File: src/rtl/cpu_ctrl_pkg.sv
// Shared types and opcode constants for the CPU sequencer and its decoder.
package cpu_ctrl_pkg;

    localparam logic [5:0] OP_STORE = 6'b010000;
    localparam logic [5:0] OP_LOAD  = 6'b010001;
    localparam logic [5:0] OP_BR    = 6'b100000;
    localparam logic [5:0] OP_JMP   = 6'b100001;
    localparam logic [5:0] OP_HALT  = 6'b111111;

    typedef enum logic [2:0] {
        ST_IDLE,
        ST_IF,
        ST_ID,
        ST_EX,
        ST_MEM,
        ST_WB,
        ST_HALT,
        ST_ERR
    } seq_state_t;

    typedef enum logic [2:0] {
        CL_ALU,
        CL_LOAD,
        CL_STORE,
        CL_BRANCH,
        CL_JUMP,
        CL_HALT,
        CL_ILLEGAL
    } op_class_t;

endpackage

File: src/rtl/op_classify.sv
// Combinational opcode classifier used by the decode phase.
module op_classify
    import cpu_ctrl_pkg::*;
(
    input  logic [5:0] op,
    output op_class_t  op_class
);

    // Map the 6-bit opcode onto its instruction class.
    always_comb begin
        op_class = CL_ILLEGAL;
        if (op[5:4] == 2'b00) begin
            op_class = CL_ALU;
        end else begin
            case (op)
                OP_STORE: op_class = CL_STORE;
                OP_LOAD:  op_class = CL_LOAD;
                OP_BR:    op_class = CL_BRANCH;
                OP_JMP:   op_class = CL_JUMP;
                OP_HALT:  op_class = CL_HALT;
                default:  op_class = CL_ILLEGAL;
            endcase
        end
    end

endmodule

File: src/rtl/cpu_seq_ctrl.sv
// Multi-cycle IF/ID/EX/MEM/WB sequencer: memory handshakes, stage enables,
// PC ownership and retire counting for the single-issue CPU.
module cpu_seq_ctrl
    import cpu_ctrl_pkg::*;
#(
    parameter logic [31:0] PC_RESET    = 32'h0000_0000,
    parameter int unsigned PC_STEP     = 4,
    parameter int unsigned MEM_TIMEOUT = 255
) (
    input  logic        clk,
    input  logic        rst,
    input  logic        start,
    input  logic [5:0]  op,
    input  logic        imem_ready,
    input  logic        dmem_ready,
    input  logic        reg_update,
    input  logic        pc_update,
    input  logic [31:0] pc_new,
    output logic        imem_req,
    output logic        dmem_req,
    output logic        dmem_we,
    output logic        ir_en,
    output logic        id_en,
    output logic        ex_en,
    output logic        wb_en,
    output logic        rf_we,
    output logic [31:0] pc,
    output logic        busy,
    output logic        halted,
    output logic        bus_err,
    output logic        illegal,
    output logic [31:0] instr_cnt
);

    localparam logic [31:0] PC_INC       = 32'(PC_STEP);
    localparam logic [31:0] TIMEOUT_LAST = 32'(MEM_TIMEOUT - 1);

    seq_state_t  state;
    seq_state_t  state_d;
    op_class_t   dec_class;
    op_class_t   cls_q;
    logic [31:0] wait_cnt;
    logic [31:0] pc_next;
    logic        timeout_hit;
    logic        retire;
    logic        is_mem_op;

    op_classify u_op_classify (
        .op       (op),
        .op_class (dec_class)
    );

    // The IR must capture the word in the very cycle it is valid, and the
    // register-file strobe follows the write stage's request in WB.
    assign ir_en = imem_req & imem_ready;
    assign rf_we = wb_en & reg_update;

    // A wait state gives up once MEM_TIMEOUT cycles have passed without
    // ready; ready on that last cycle still wins.
    assign timeout_hit = (wait_cnt == TIMEOUT_LAST);
    assign is_mem_op   = (cls_q == CL_LOAD) || (cls_q == CL_STORE);

    // Next-state selection and retire/PC commit decision.
    always_comb begin
        state_d = state;
        retire  = 1'b0;
        pc_next = pc + PC_INC;
        case (state)
            ST_IDLE: begin
                if (start) state_d = ST_IF;
            end
            ST_IF: begin
                if (imem_ready)       state_d = ST_ID;
                else if (timeout_hit) state_d = ST_ERR;
            end
            ST_ID: begin
                case (dec_class)
                    CL_HALT:    state_d = ST_HALT;
                    CL_ILLEGAL: begin
                        state_d = ST_IF;
                        retire  = 1'b1;
                    end
                    default:    state_d = ST_EX;
                endcase
            end
            ST_EX: begin
                state_d = is_mem_op ? ST_MEM : ST_WB;
            end
            ST_MEM: begin
                if (dmem_ready) begin
                    if (cls_q == CL_STORE) begin
                        state_d = ST_IF;
                        retire  = 1'b1;
                    end else begin
                        state_d = ST_WB;
                    end
                end else if (timeout_hit) begin
                    state_d = ST_ERR;
                end
            end
            ST_WB: begin
                state_d = ST_IF;
                retire  = 1'b1;
                if (pc_update) pc_next = pc_new;
            end
            default: state_d = state;
        endcase
    end

    // Sequencer state, registered strobes, PC and sticky status.
    always_ff @(posedge clk) begin
        if (rst) begin
            state     <= ST_IDLE;
            cls_q     <= CL_ALU;
            pc        <= PC_RESET;
            instr_cnt <= '0;
            wait_cnt  <= '0;
            imem_req  <= 1'b0;
            dmem_req  <= 1'b0;
            dmem_we   <= 1'b0;
            id_en     <= 1'b0;
            ex_en     <= 1'b0;
            wb_en     <= 1'b0;
            busy      <= 1'b0;
            halted    <= 1'b0;
            bus_err   <= 1'b0;
            illegal   <= 1'b0;
        end else begin
            state    <= state_d;
            imem_req <= (state_d == ST_IF);
            dmem_req <= (state_d == ST_MEM);
            dmem_we  <= (state_d == ST_MEM) && (cls_q == CL_STORE);
            id_en    <= (state_d == ST_ID);
            ex_en    <= (state_d == ST_EX);
            wb_en    <= (state_d == ST_WB);
            busy     <= !((state_d == ST_IDLE) || (state_d == ST_HALT));
            halted   <= (state_d == ST_HALT);
            if (state_d == ST_ERR) bus_err <= 1'b1;
            if (state == ST_ID) cls_q <= dec_class;
            if ((state == ST_ID) && (dec_class == CL_ILLEGAL)) illegal <= 1'b1;
            if (retire) begin
                pc        <= pc_next;
                instr_cnt <= instr_cnt + 32'd1;
            end
            if (((state == ST_IF) || (state == ST_MEM)) && (state_d == state))
                wait_cnt <= wait_cnt + 32'd1;
            else
                wait_cnt <= '0;
        end
    end

endmodule

File: config.mk
export PLATFORM = asap7
export DESIGN_NAME = cpu_seq_ctrl
export DESIGN_NICKNAME = d
export VERILOG_FILES = /design/src/rtl/cpu_ctrl_pkg.sv /design/src/rtl/op_classify.sv /design/src/rtl/cpu_seq_ctrl.sv
export SDC_FILE = /design/constraint.sdc
export NUM_CORES = 1
export LEC_CHECK = 0
export ABC_AREA = 1
export BUFFER_PORTS_ARGS = -buffer_cell BUFx3_ASAP7_75t_R
export CORE_UTILIZATION = 53
export CORNER = TC
export CTS_CLUSTER_SIZE = 8
export DETAILED_ROUTE_END_ITERATION = 8
export GPL_TIMING_DRIVEN = 0
export PLACE_DENSITY = 0.8
export SLEW_MARGIN = 30
export SYNTH_ARGS = -nofsm -noshare
export SYNTH_HDL_FRONTEND = slang
export SYNTH_SLANG_ARGS = --single-unit
export TNS_END_PERCENT = 100
File: constraint.sdc
# times in ps, capacitances in fF
create_clock -name clk -period 330 [get_ports clk]
set_input_delay 66 -clock clk [delete_from_list [all_inputs] [get_ports clk]]
set_output_delay 66 -clock clk [all_outputs]
set_load 2 [all_outputs]
# == After elaboration in Yosys (flattened, before gate mapping) ==
# Index checks and enable logic that the tools add are counted.
# word_totals
ff_bits,112
in_bits,45
word_cells,71
# op_classes
n_addsub,3
n_eq_ne,23
mux,16
bitwise_logic,3
n_reduce_logical,11
# ops
operator,count
$add A32 B1 Y32 const B,2
$mux W32,2
$add A32 B3 Y32 const B,1
$eq A32 B8 Y1 const B,1
$eq A3 B3 Y1 const B,8
$eq A6 B6 Y1 const B,3
$mux W3,6
$pmux W3 S6,1
$eq A3 B2 Y1 const B,5
$pmux W3 S5,1
$eq A6 B5 Y1 const B,2
$eq A3 B1 Y1 const B,3
$logic_not A3 Y1,2
$pmux W3 S2,1
$mux W1,4
$eq A3 B3 Y1,1
$logic_and A1 B1 Y1,3
$logic_or A1 B1 Y1,3
$pmux W1 S3,1
$and A1 B1 Y1,2
$logic_not A2 Y1,1
$reduce_or A2 Y1,1
$logic_not A1 Y1,1
$not A1 Y1,1

# == Longest topological paths before layout ==
# Gate-level depths: netlist of the first run.
# depth
depth_word,10
ltp_mapped,12
depth_no_buf,11

# == Modules after synthesis ==
# From an unflattened synthesis of the first run, not the netlist that was laid out.
# unflattened
cells_unflattened,884
hier_area_um2,104.028
# modules_own_cells
module,instances,cells_per_inst,area_each_um2,seq_area_each_um2
cpu_seq_ctrl,1,858,101.200,32.659
op_classify,1,26,2.829,0.000

# == Worst setup path after synthesis of the first run ==
# OpenSTA, ideal clock, no wires.
# synth_path
path_kind,reg-to-reg
start,reg state[1]
end,reg pc[21]
arrival_ps,309.9
t_required_ps,309.6
path_slack_ps,-0.4
stages_incl_launch_ff,12
n_path_buf,2
cell_sequence,DFFHQNx1 > INVx1 > AND3x1 > BUFx2 > INVx3 > NOR3x1 > INVx1 > NOR2x1 > AOI21x1 > BUFx6f > NOR2x1 > NOR2x2
# synth_via
elab_chain_cells,2
elab_cells_between_ends,5
classes_between,eq/ne: 3; mux: 2
# synth_rtl
element,line_no,text
start: declaration,cpu_seq_ctrl.sv:38,seq_state_t state;
start signal: assignment,cpu_seq_ctrl.sv:129,state <= state_d;
$eq A3 B3 Y1 or $eq A3 B2 Y1 (tied branches),cpu_seq_ctrl.sv:68,case (state)
$pmux W1 S3 or $mux W32 (tied branches),cpu_seq_ctrl.sv:68,
end signal: assignment,cpu_seq_ctrl.sv:142,pc <= pc_next;
end: declaration,cpu_seq_ctrl.sv:27,"output logic [31:0] pc,"
# Several ways; a longest one is shown, not always the timed one.
# A chain may end at the register's enable or synchronous reset.

# == Worst setup path after layout of the first run ==
# layout_path
start,reg state[0]
end,reg pc[16]
# Same word-level chain as after synthesis.

==> results of run 1 <==
[synthesized netlist by cell type, drive strengths merged, types with 8 or more instances]
library cell / number / area [sq um]
NOR3: 9 / 1.44
XOR2: 47 / 7.54
OAI21: 55 / 6.42
AOI21: 67 / 7.81
AND4: 17 / 1.75
OR3: 19 / 1.66
BUF: 35 / 3.13
OR4: 8 / 0.816
NAND2: 130 / 11.5
NOR2: 146 / 13.9
AND2: 18 / 1.63
INV: 134 / 5.96
AND3: 41 / 3.59
OA21: 12 / 1.22
DFFHQN: 112 / 32.7
AO21: 36 / 3.16
NAND3: 18 / 2.89
[per-stage QoR]
| stage | power (uW) | hold slack (ps) |
|---|---|---|
| global placement | 511 | 62.8 |
| CTS | 719 | 8.89 |
| global route | 738 | 6.02 |
| detailed placement | 511 | 63.3 |
| floorplan | 485 | 59.8 |
| finish | 721 | 10.2 |
[worst register-to-register path: stages, from the launching register on]
cell and delay, ps:
DFFHQNx1 73, BUFx3 29, AND3x2 35, AO21x2 28, NOR2x1 16, OAI21x1 11
AOI21x1 19, AOI21x1 18, BUFx6f 25, BUFx6f 29, NOR2x1 19, NOR2x2 12
[report_power, final]
part | internal [uW] | total, uW | switching, uW
clock | 74.1 | 220 | 146
combinational | 39.0 | 91.3 | 52.2
sequential | 406 | 409 | 3.60
[metal layers]
| metal | wire [microns] | vias to the layer above | track usage |
|---|---|---|---|
| M3 | 1030 | 360 | 0.196 |
| M4 | 194 | 83 | 0.0273 |
| M5 | 60 | 0 | 0.0211 |
| M2 | 848 | 4170 | 0.227 |
| M6 | 0 | 0 | 0 |
| M1 | - | 3243 | - |
| M7 | 0 | - | 0 |
[what timing repair did]
| item | 4_1_cts | 5_1_grt |
|---|---|---|
| endpoints found under the setup margin | 93 | 95 |
| hold endpoints to repair | 0 | 0 |
| setup buffers | 9 | 14 |
| gates resized for setup | 17 | 29 |
| cloned | 0 | 0 |
| pin swaps | 3 | 3 |
[state kept, by name (all words and copies together) (netlist names)]
register / flops
illegal: 1
busy: 1
wb_en: 1
pc: 32
halted: 1
imem_req: 1
bus_err: 1
id_en: 1
ex_en: 1
dmem_req: 1
state: 3
instr_cnt: 32
dmem_we: 1
cls_q: 3
wait_cnt: 32
[path summary, 6_finish.rpt]
path,start,end,slack (ps),cells past startpoint
worst min register to register,cls_q[1]$_SDFFE_PP0P_,cls_q[1]$_SDFFE_PP0P_,62,1
worst min-delay path,imem_ready,id_en$_SDFF_PP0_,10,2
worst max register to register,state[0]$_SDFF_PP0_,pc[16]$_SDFFE_PP0P_,1,11
worst max-delay path,state[0]$_SDFF_PP0_,pc[16]$_SDFFE_PP0P_,1,11
[kinds of logic after synthesis]
kind of cell / share of synthesized area
and+or+nand+nor: 0.364
AOI/OAI and AO/OA: 0.179
buffers and inverters: 0.0829
DFF: 0.298
xor gates and xnor gates: 0.0774
[final cells by class]
type,instances,area [sq um]
multi-input combinational,644,68.7
timing repair buffer,142,12.5
tap,106,3.09
sequential,112,32.7
inverter,134,6.04
buffer,35,4.07
fill,1138,76.3
clock inverter,6,1.02
clock buffer,10,1.12
==> summary.txt, run 1 <==
STA
  • Final hold viol count: 0
  • Fin worst setup slack: about 1.3 ps
  • Min Tclk post-route: between 300 and 400 ps
  • Setup TNS: 0 ps
  • RSZ-0062 raised after global routing: true
  • Clock Skew: 6.44 ps
  • Final period util: 0.996
  • FMAX: 3040 MHz
  • Slew at the pin with the worst max-slew slack: 74.4 ps
  • Final setup fails: 0
  • Final number of max-transition violations: 0
  • Slew margin rel.: 0.767

Routing
  • Total wire length: approximately 2100 microns
  • Initial drt markers: 165
  • Vias per Instance: 6.61
  • DRT Pass-1 Iters: 3
  • Routed length per instance: ~1.8 microns
  • DRC errors left: 0
  • Vias: slightly below 8000
  • DRT antenna net count: 0

CTS
  • Clock Pin Slew Worst Setup and Hold Paths: between 30 and 40 ps
  • Root buffer cell: BUFx4
  • Maximum clock path buffer count: 2
  • Number of hold buffers added after cts: 0
  • CTS buffer count: 9
  • CTS tree: done
  • Clock latency at the later pin of the worst-skew pair: 70 ps
  • H-Tree Depth: 3
  • CTS Sinks: around 110

Global routing
  • First-pass GRT wire length: roughly 3400 microns
  • Pin count of the biggest net entering global routing: 20
  • Gr usage total: 0.0970
  • Grt ovf: 0
  • Vias in the first global route: between 7000 and 8000

Outcome
  • Status: finished clean

Layout
  • Fin util: 0.629
  • Area grow syn2layout: 17.7%
  • NumNets Final: 1123
  • Design Area, Final: 129 sq um
  • Non-Filler Instances: 1189
  • Diodes inserted: 0
  • Share of cells above drive strength 1: 0.302
  • Most frequent cells in the layout: BUFx3 (142), NAND2x1 (127), INVx1 (125), NOR2x1 (121), DFFHQNx1 (111)
  • Most common cell after layout, fill and taps aside: BUFx3

Synth
  • Async S/R FF share, synth: 0
  • Seq/Total Area, Yosys: 0.298
  • Mean area per synthesized cell: between 0.1 and 0.15 sq um
  • Synthesis-stage register bit count: between 100 and 150
  • Synth Net Count: 970
  • Synth cell types: 34
  • Cell area after synthesis: 110 sq um
  • Post-Syn Instances: 925
  • Ys flop type: DFFHQNx1
  • Synth Warn #: 1

Setup path
  • Slowest-stage cell, CP: DFFHQNx1
  • CP required: 385 ps
  • Startpoint types: flip-flop
  • CP peak stage delay: 73 ps
  • Critical Path End Type: flip-flop
  • CP cell instances: BUFx3 > AND3x2 > AO21x2 > NOR2x1 > OAI21x1 > AOI21x1 > AOI21x1 > BUFx6f > BUFx6f > NOR2x1 > NOR2x2
  • Crit Path Max Fanout: 10
  • Cell family with most CP delay: buffers and inverters
  • Arr. time, crit path: 384 ps
  • Crit path buf inv count: 3
  • Critical path class: reg -> reg

Placed design
  • Routability cong.: 0.557
  • Inst Count DP: approximately 1200
  • Setup WS pre-CTS: -51.3 ps
  • Port Buf Inserts: 119
  • HPWL after DPL: 1650 microns
  • Placed Area: 123 sq um

Die
  • Number of I/O pins: about 120
  • Initial Utilization: 0.534
  • Die area: 269 sq um
  • Core Footprint: 206 sq um
  • Row cnt: 53
  • Chip height: 16.4 microns
  • Die Width: around 16 microns

Power and ir drop
  • Leak Pwr: approximately 0.13 uW
  • Maximum vdd drop: 0.00244 V
  • Power Dens Cells: 5570 nW/um^2

Run
  • Max-Cap Viols: 0

Hold path
  • Worst Hold Class: in -> reg
(Power assumes the default switching activity.)
==> inputs of run 2 (changes only) <==
Settings changed: CORE_UTILIZATION 53 to 54, CTS_BUF_LIST set to BUFx8_ASAP7_75t_R, PLACE_DENSITY 0.8 to 0.81.
==> run 2 against run 1 <==
  * Sequential share of layout area hardly changed
  * Sequential power hardly changed
  * Clock power is 9.1% higher
  * Worst hold slack better by 15 ps
  * Die area is 1.6% lower
  * Combinational power is 2.3% higher
  * Core utilization is 2.0 points higher
  * Maximum frequency is 2.0% higher
  * Clock skew is 2.4 ps lower
  * First-iteration DRC count is 7.9% lower
  * Cell count stayed put
  * Critical path type unchanged
  * Largest cell class unchanged
  * Largest power group unchanged
==> summary.txt, run 2 (synthesis results as in run 1) <==
Setup path
  • Critical path class: reg -> reg (unchanged)
  • CP cell instances: BUFx6f > INVx4 > AND3x2 > AO21x2 > NOR2x1 > OAI21x1 > AOI21x1 > AOI21x1 > BUFx6f > BUFx6f > NAND2x1 > AOI21x1 (was BUFx3 > AND3x2 > AO21x2 > NOR2x1 > OAI21x1 > AOI21x1 > AOI21x1 > BUFx6f > BUFx6f > NOR2x1 > NOR2x2)
  • CP required: 372 ps (was 385 ps)
  • Crit Path Max Fanout: 10 (unchanged)
  • Arr. time, crit path: 364 ps (was 384 ps)
  • Slowest-stage cell, CP: DFFHQNx1 (unchanged)
  • Startpoint types: flip-flop (unchanged)
  • CP peak stage delay: 54 ps (was 73 ps)
  • Critical Path End Type: flip-flop (unchanged)

Global routing
  • Pin count of the biggest net entering global routing: 18 (was 20)
  • Gr usage total: 0.0970 (about the same)
  • M4 global-route usage: 0.0201 (was 0.0273)
  • First-pass GRT wire length: 3380 microns (about the same)
  • GR Layer Usage M3: 0.193 (was 0.196)
  • Grt M2 use: 0.232 (was 0.227)
  • Vias in the first global route: 7309 (was 7303)
  • Grt ovf: 0 (unchanged)
  • GR peak layer: M2 (unchanged)

CTS
  • Clock latency at the later pin of the worst-skew pair: 57 ps (was 70 ps)
  • CTS tree: done (unchanged)
  • H-Tree Depth: 3 (unchanged)
  • Maximum clock path buffer count: 2 (unchanged)
  • Root buffer cell: BUFx8 (was BUFx4)
  • Clock Pin Slew Worst Setup and Hold Paths: 20 ps (was 34 ps)
  • CTS buffer count: 9 (unchanged)
  • CTS Sinks: 112 (unchanged)

STA
  • FMAX: 3100 MHz (was 3040 MHz)
  • Final hold viol count: 0 (unchanged)
  • Min Tclk post-route: 322 ps (was 329 ps)
  • Clock Skew: 4.08 ps (was 6.44 ps)
  • RSZ-0062 raised after global routing: true (unchanged)
  • Hold_ws: 25.2 ps (was 10.2 ps)
  • Final number of max-transition violations: 0 (unchanged)
  • Slew margin rel.: 0.771 (was 0.767)
  • Final setup fails: 0 (unchanged)
  • Final period util: 0.976 (was 0.996)
  • Fin worst setup slack: 7.76 ps (was 1.27 ps)
  • Slew at the pin with the worst max-slew slack: 73.3 ps (was 74.4 ps)

Layout
  • Share of cells above drive strength 1: 0.296 (was 0.302)
  • Most frequent cells in the layout: BUFx3 (142), INVx1 (130), NOR2x1 (126), NAND2x1 (125), DFFHQNx1 (111) (was BUFx3 (142), NAND2x1 (127), INVx1 (125), NOR2x1 (121), DFFHQNx1 (111))
  • Diodes inserted: 0 (unchanged)
  • Top Registers: instr_cnt x32, pc x32, wait_cnt x32 (unchanged)
  • NumNets Final: 1125 (was 1123)
  • Area grow syn2layout: 17.8% (was 17.7%)
  • Non-Filler Instances: 1189 (unchanged)
  • Fin util: 0.648 (was 0.629)
  • Most common cell after layout, fill and taps aside: BUFx3 (unchanged)

Routing
  • Routed length per instance: 1.80 microns (about the same)
  • DRT Pass-1 Iters: 3 (unchanged)
  • Vias per Instance: 6.57 (was 6.61)
  • DRC errors left: 0 (unchanged)
  • Total wire length: 2140 microns (about the same)
  • DRT antenna net count: 0 (unchanged)
  • Vias: 7809 (was 7856)
  • Initial drt markers: 152 (was 165)

Die
  • Number of I/O pins: 121 (unchanged)
  • Die area: 264 sq um (was 269 sq um)
  • Die Width: 16.3 microns (was 16.4 microns)
  • Core Footprint: 199 sq um (was 206 sq um)
  • Row cnt: 52 (was 53)
  • Initial Utilization: 0.551 (was 0.534)
  • Chip height: 16.3 microns (was 16.4 microns)

Outcome
  • Status: finished clean (unchanged)

Power and ir drop
  • Power Dens Cells: 5750 nW/um^2 (was 5570 nW/um^2)
  • Maximum vdd drop: 0.00244 V (about the same)
  • Leak Pwr: 0.136 uW (was 0.135 uW)
  • Power Total: 744 uW (was 721 uW)

Placed design
  • Routability cong.: 0.565 (was 0.557)
  • Port Buf Inserts: 119 (unchanged)
  • Setup WS pre-CTS: -46.9 ps (was -51.3 ps)
  • Inst Count DP: 1148 (was 1150)
  • HPWL after DPL: 1650 microns (about the same)

Run
  • Max-Cap Viols: 0 (unchanged)

Hold path
  • Worst Hold Class: in -> reg (unchanged)
[run 2: cell count changes in the layout (fill, tap and decap cells not counted), moves of 2 or more]
cell     delta
INVx2       -2
BUFx8       +9
NOR2x1      +5
INVx1       +5
NAND2x1     -2
NOR2x2      -5
NAND2x2     +2
BUFx4       -9
[run 2: worst paths after layout]
kind	startpoint	end	slack, ps	cells after the start
hold reg to reg	cls_q[1]$_SDFFE_PP0P_	cls_q[1]$_SDFFE_PP0P_	63	1
hold / removal	imem_ready	id_en$_SDFF_PP0_	25	2
setup reg to reg	state[2]$_SDFF_PP0_	pc[7]$_SDFFE_PP0P_	8	12
setup / recovery	state[2]$_SDFF_PP0_	pc[7]$_SDFFE_PP0P_	8	12
[run 2: through the flow]
stage / instance area, sq um / TNS (ps)
after global placement: 123 / -2604
after floorplan: 110 / 0
after global routing: 129 / -5.37
after detailed placement: 123 / -2643
after CTS: 127 / -24.3
final: 129 / 0
[run 2: metal layers]
metal	up-vias	wire length [microns]	part of all wire
M7	-	0	0
M3	363	1050	0.49
M2	4116	837	0.39
M6	0	0	0
M5	0	72	0.034
M4	84	177	0.083
M1	3246	-	-
[run 2: area by class of cell]
cell class / instances / area, sq um
Buffer: 35 / 4.18
Timing Repair Buffer: 144 / 12.8
Tap cell: 104 / 3.03
Clock inverter: 7 / 0.481
Inverter: 134 / 5.99
Fill cell: 1094 / 70.1
Sequential cell: 112 / 32.7
Clock buffer: 9 / 1.57
Multi-Input combinational cell: 644 / 68.5
[run 2: worst max-delay path, delay by kind of cell, from the launching register on]
kind | cells | cell delay (ps)
and+or+nand+nor | 3 | 63
AOI/OAI and AO/OA | 5 | 90
buffers and inverters | 4 | 91
DFF | 1 | 54
[run 2: power by group]
| group | internal, uW | switching [uW] | total, uW |
|---|---|---|---|
| Combinational | 40.7 | 52.6 | 93.4 |
| Clock | 101 | 139 | 240 |
| Sequential | 407 | 3.45 | 411 |
[run 2: repair_timing]
action	in CTS	in global routing
setup endpoints to repair	89	97
hold buffers	0	0
gates cloned	0	2
endpoints found under the hold margin	0	0
setup buffers	11	12
pin swaps	4	6
gates resized for setup	16	29
==> inputs of run 3 (changes only) <==
Settings changed: CAP_MARGIN set to 10, PLACE_DENSITY 0.81 to 0.8.
==> run 3 against run 2 <==
  * Sequential power hardly changed
  * Sequential share of layout area is 0.12 points higher
  * Core utilization is 0.30 points lower
  * Worst hold slack better by 3.8 ps
  * Global-route usage is 0.21 points higher
  * Count of clock-buffer cells in the layout is 1 higher
  * Critical path depth is 3 lower
  * Register-to-register slack hardly changed
  * First-iteration DRC count is 17% lower
  * Cell area is 0.46% lower
  * Sequential cell count stayed put
  * Via count is 0.63% higher
  * Critical path type unchanged
  * Critical endpoint is now instr_cnt[13]$_SDFFE_PP0P_
  * Highest routed layer unchanged
==> summary.txt, run 3 (synthesis results as in run 1) <==
STA
  • Final setup fails: 0 (unchanged)
  • Final period util: 0.974 (was 0.976)
  • Clock Skew: 4.35 ps (was 4.08 ps)
  • FMAX: 3110 MHz (was 3100 MHz)
  • Min Tclk post-route: 321 ps (was 322 ps)
  • RSZ-0062 raised after global routing: true (unchanged)
  • Final number of max-transition violations: 0 (unchanged)
  • Hold_ws: 29.0 ps (was 25.2 ps)
  • Slew at the pin with the worst max-slew slack: 74.5 ps (was 73.3 ps)
  • Fin worst setup slack: 8.62 ps (was 7.76 ps)
  • Slew margin rel.: 0.767 (was 0.771)
  • Final hold viol count: 0 (unchanged)

Placed design
  • Inst Count DP: 1148 (unchanged)
  • Setup WS pre-CTS: -49.9 ps (was -46.9 ps)
  • Routability cong.: 0.560 (was 0.565)
  • Port Buf Inserts: 119 (unchanged)
  • HPWL after DPL: 1650 microns (about the same)

Routing
  • Vias per Instance: 6.63 (was 6.57)
  • DRT Pass-1 Iters: 3 (unchanged)
  • Vias: 7858 (was 7809)
  • DRT antenna net count: 0 (unchanged)
  • Initial drt markers: 126 (was 152)
  • WL M2: 842 microns (was 837 microns)
  • M3 routed WL: 1040 microns (was 1050 microns)
  • M4 Routed Length: 183 microns (was 177 microns)
  • DRC errors left: 0 (unchanged)
  • Routed length per instance: 1.80 microns (about the same)
  • Total wire length: 2140 microns (about the same)

Die
  • Chip height: 16.3 microns (unchanged)
  • Die Width: 16.3 microns (unchanged)
  • Initial Utilization: 0.551 (unchanged)
  • Number of I/O pins: 121 (unchanged)
  • Core Footprint: 199 sq um (unchanged)
  • Die area: 264 sq um (unchanged)
  • Row cnt: 52 (unchanged)

CTS
  • CTS Sinks: 112 (unchanged)
  • Root buffer cell: BUFx8 (unchanged)
  • Maximum clock path buffer count: 2 (unchanged)
  • CTS buffer count: 9 (unchanged)
  • Clock latency at the later pin of the worst-skew pair: 57 ps (about the same)
  • Clock Pin Slew Worst Setup and Hold Paths: 21 ps (was 20 ps)
  • CTS tree: done (unchanged)
  • H-Tree Depth: 3 (unchanged)

Layout
  • Number of fill cells: 1074 (was 1094)
  • Area occupied by multi-input gates: 68.5 sq um (about the same)
  • Share of cells above drive strength 1: 0.293 (was 0.296)
  • Fin util: 0.645 (was 0.648)
  • Top Registers: instr_cnt x32, pc x32, wait_cnt x32 (unchanged)
  • Non-Filler Instances: 1186 (was 1189)
  • Most common cell after layout, fill and taps aside: BUFx3 (unchanged)
  • Area grow syn2layout: 17.2% (was 17.8%)
  • Most frequent cells in the layout: BUFx3 (144), INVx1 (130), NOR2x1 (126), NAND2x1 (126), DFFHQNx1 (111) (was BUFx3 (142), INVx1 (130), NOR2x1 (126), NAND2x1 (125), DFFHQNx1 (111))
  • NumNets Final: 1124 (was 1125)
  • Diodes inserted: 0 (unchanged)
  • FF/Latch Area: 32.7 sq um (unchanged)

Power and ir drop
  • Leak Pwr: 0.134 uW (was 0.136 uW)
  • Maximum vdd drop: 0.00358 V (was 0.00244 V)
  • Power Dens Cells: 5770 nW/um^2 (was 5750 nW/um^2)

Setup path
  • Arr. time, crit path: 365 ps (was 364 ps)
  • Slowest-stage cell, CP: DFFHQNx2 (was DFFHQNx1)
  • Crit path buf inv count: 1 (was 4)
  • Critical path class: reg -> reg (unchanged)
  • Startpoint types: flip-flop (unchanged)
  • Cell family with most CP delay: simple AND/OR/NAND/NOR gates (was buffers and inverters)
  • Crit Path Max Fanout: 5 (was 10)
  • CP cell instances: NOR2x1 > NAND3x1 > NOR2x1 > NAND2x1 > INVx1 > AND3x1 > XOR2x2 > NAND2x1 > AOI21x1 (was BUFx6f > INVx4 > AND3x2 > AO21x2 > NOR2x1 > OAI21x1 > AOI21x1 > AOI21x1 > BUFx6f > BUFx6f > NAND2x1 > AOI21x1)
  • R2R cell count: 9 (was 12)
  • Critical Path End Type: flip-flop (unchanged)
  • Worst R2R Start: instr_cnt[0]$_SDFFE_PP0P_ (was state[2]$_SDFF_PP0_)
  • FF-to-FF End: instr_cnt[13]$_SDFFE_PP0P_ (was pc[7]$_SDFFE_PP0P_)
  • CP required: 373 ps (was 372 ps)
  • CP peak stage delay: 72 ps (was 54 ps)
  • R2R setup slack: 9 ps (was 8 ps)

Hold path
  • Hold Crit Start: pc_new[1] (was imem_ready)
  • Worst Hold Class: in -> reg (unchanged)
  • Worst hold path cell count: 2 (unchanged)
  • Sink of the worst hold path: pc[1]$_SDFFE_PP0P_ (was id_en$_SDFF_PP0_)

Run
  • Max-Cap Viols: 0 (unchanged)

Outcome
  • Status: finished clean (unchanged)

Global routing
  • Pin count of the biggest net entering global routing: 17 (was 18)
  • Gr usage total: 0.0991 (was 0.0970)
  • Vias in the first global route: 7367 (was 7309)
  • Grt ovf: 0 (unchanged)
  • First-pass GRT wire length: 3440 microns (was 3380 microns)
-- run 3: cell count changes in the layout (fill, tap and decap cells not counted), sizes merged --
cell / previous run / this run
INV: 141 / 138
-- run 3: cell type report --
type / instances / share of cell area
buffer: 35 / 0.0302
sequential: 112 / 0.254
inverter: 134 / 0.0464
timing repair buffer: 143 / 0.0981
tap: 104 / 0.0236
clock inverter: 4 / 0.00215
multi-input combinational: 644 / 0.532
clock buffer: 10 / 0.0136
-- run 3: worst max-delay path by stage --
stage | depth (start not counted) | start | to
2_1_floorplan | 11 | op[3] | pc[21]$_SDFFE_PP0P_
5_1_grt | 11 | state[2]$_SDFF_PP0_ | wait_cnt[27]$_SDFF_PP0_
3_5_place_dp | 12 | op[5] | pc[16]$_SDFFE_PP0P_
3_3_place_gp | 12 | op[5] | pc[5]$_SDFFE_PP0P_
6_report | 9 | instr_cnt[0]$_SDFFE_PP0P_ | instr_cnt[13]$_SDFFE_PP0P_
4_1_cts | 11 | wait_cnt[2]$_SDFF_PP0_ | pc[12]$_SDFFE_PP0P_
-- run 3: per-layer routing --
metal	global-route usage	share of wire	up-vias
M6	0	0	0
M5	0.0275	0.034	0
M7	0	0	-
M4	0.0208	0.086	91
M2	0.235	0.39	4156
M1	-	-	3242
M3	0.198	0.49	369
-- run 3: metrics by stage --
| step | area (sq um) | TNS (ps) | power (uW) |
|---|---|---|---|
| global route | 129 | -15.3 | 761 |
| finish | 129 | 0 | 743 |
| floorplan | 110 | 0 | 485 |
| CTS | 127 | -98.4 | 744 |
| global placement | 123 | -2718 | 511 |
| detailed placement | 123 | -2809 | 511 |
-- run 3: repair_timing --
action | in CTS | in global routing
setup buffers | 10 | 14
pin swaps | 2 | 7
endpoints found under the setup margin | 73 | 97
gates resized for setup | 11 | 24
hold buffers | 0 | 0
-- run 3: power breakdown --
part | switching, uW | total (uW) | internal, uW
clock network | 134 | 242 | 108
registers | 3.36 | 411 | 408
logic | 51.6 | 89.6 | 37.9
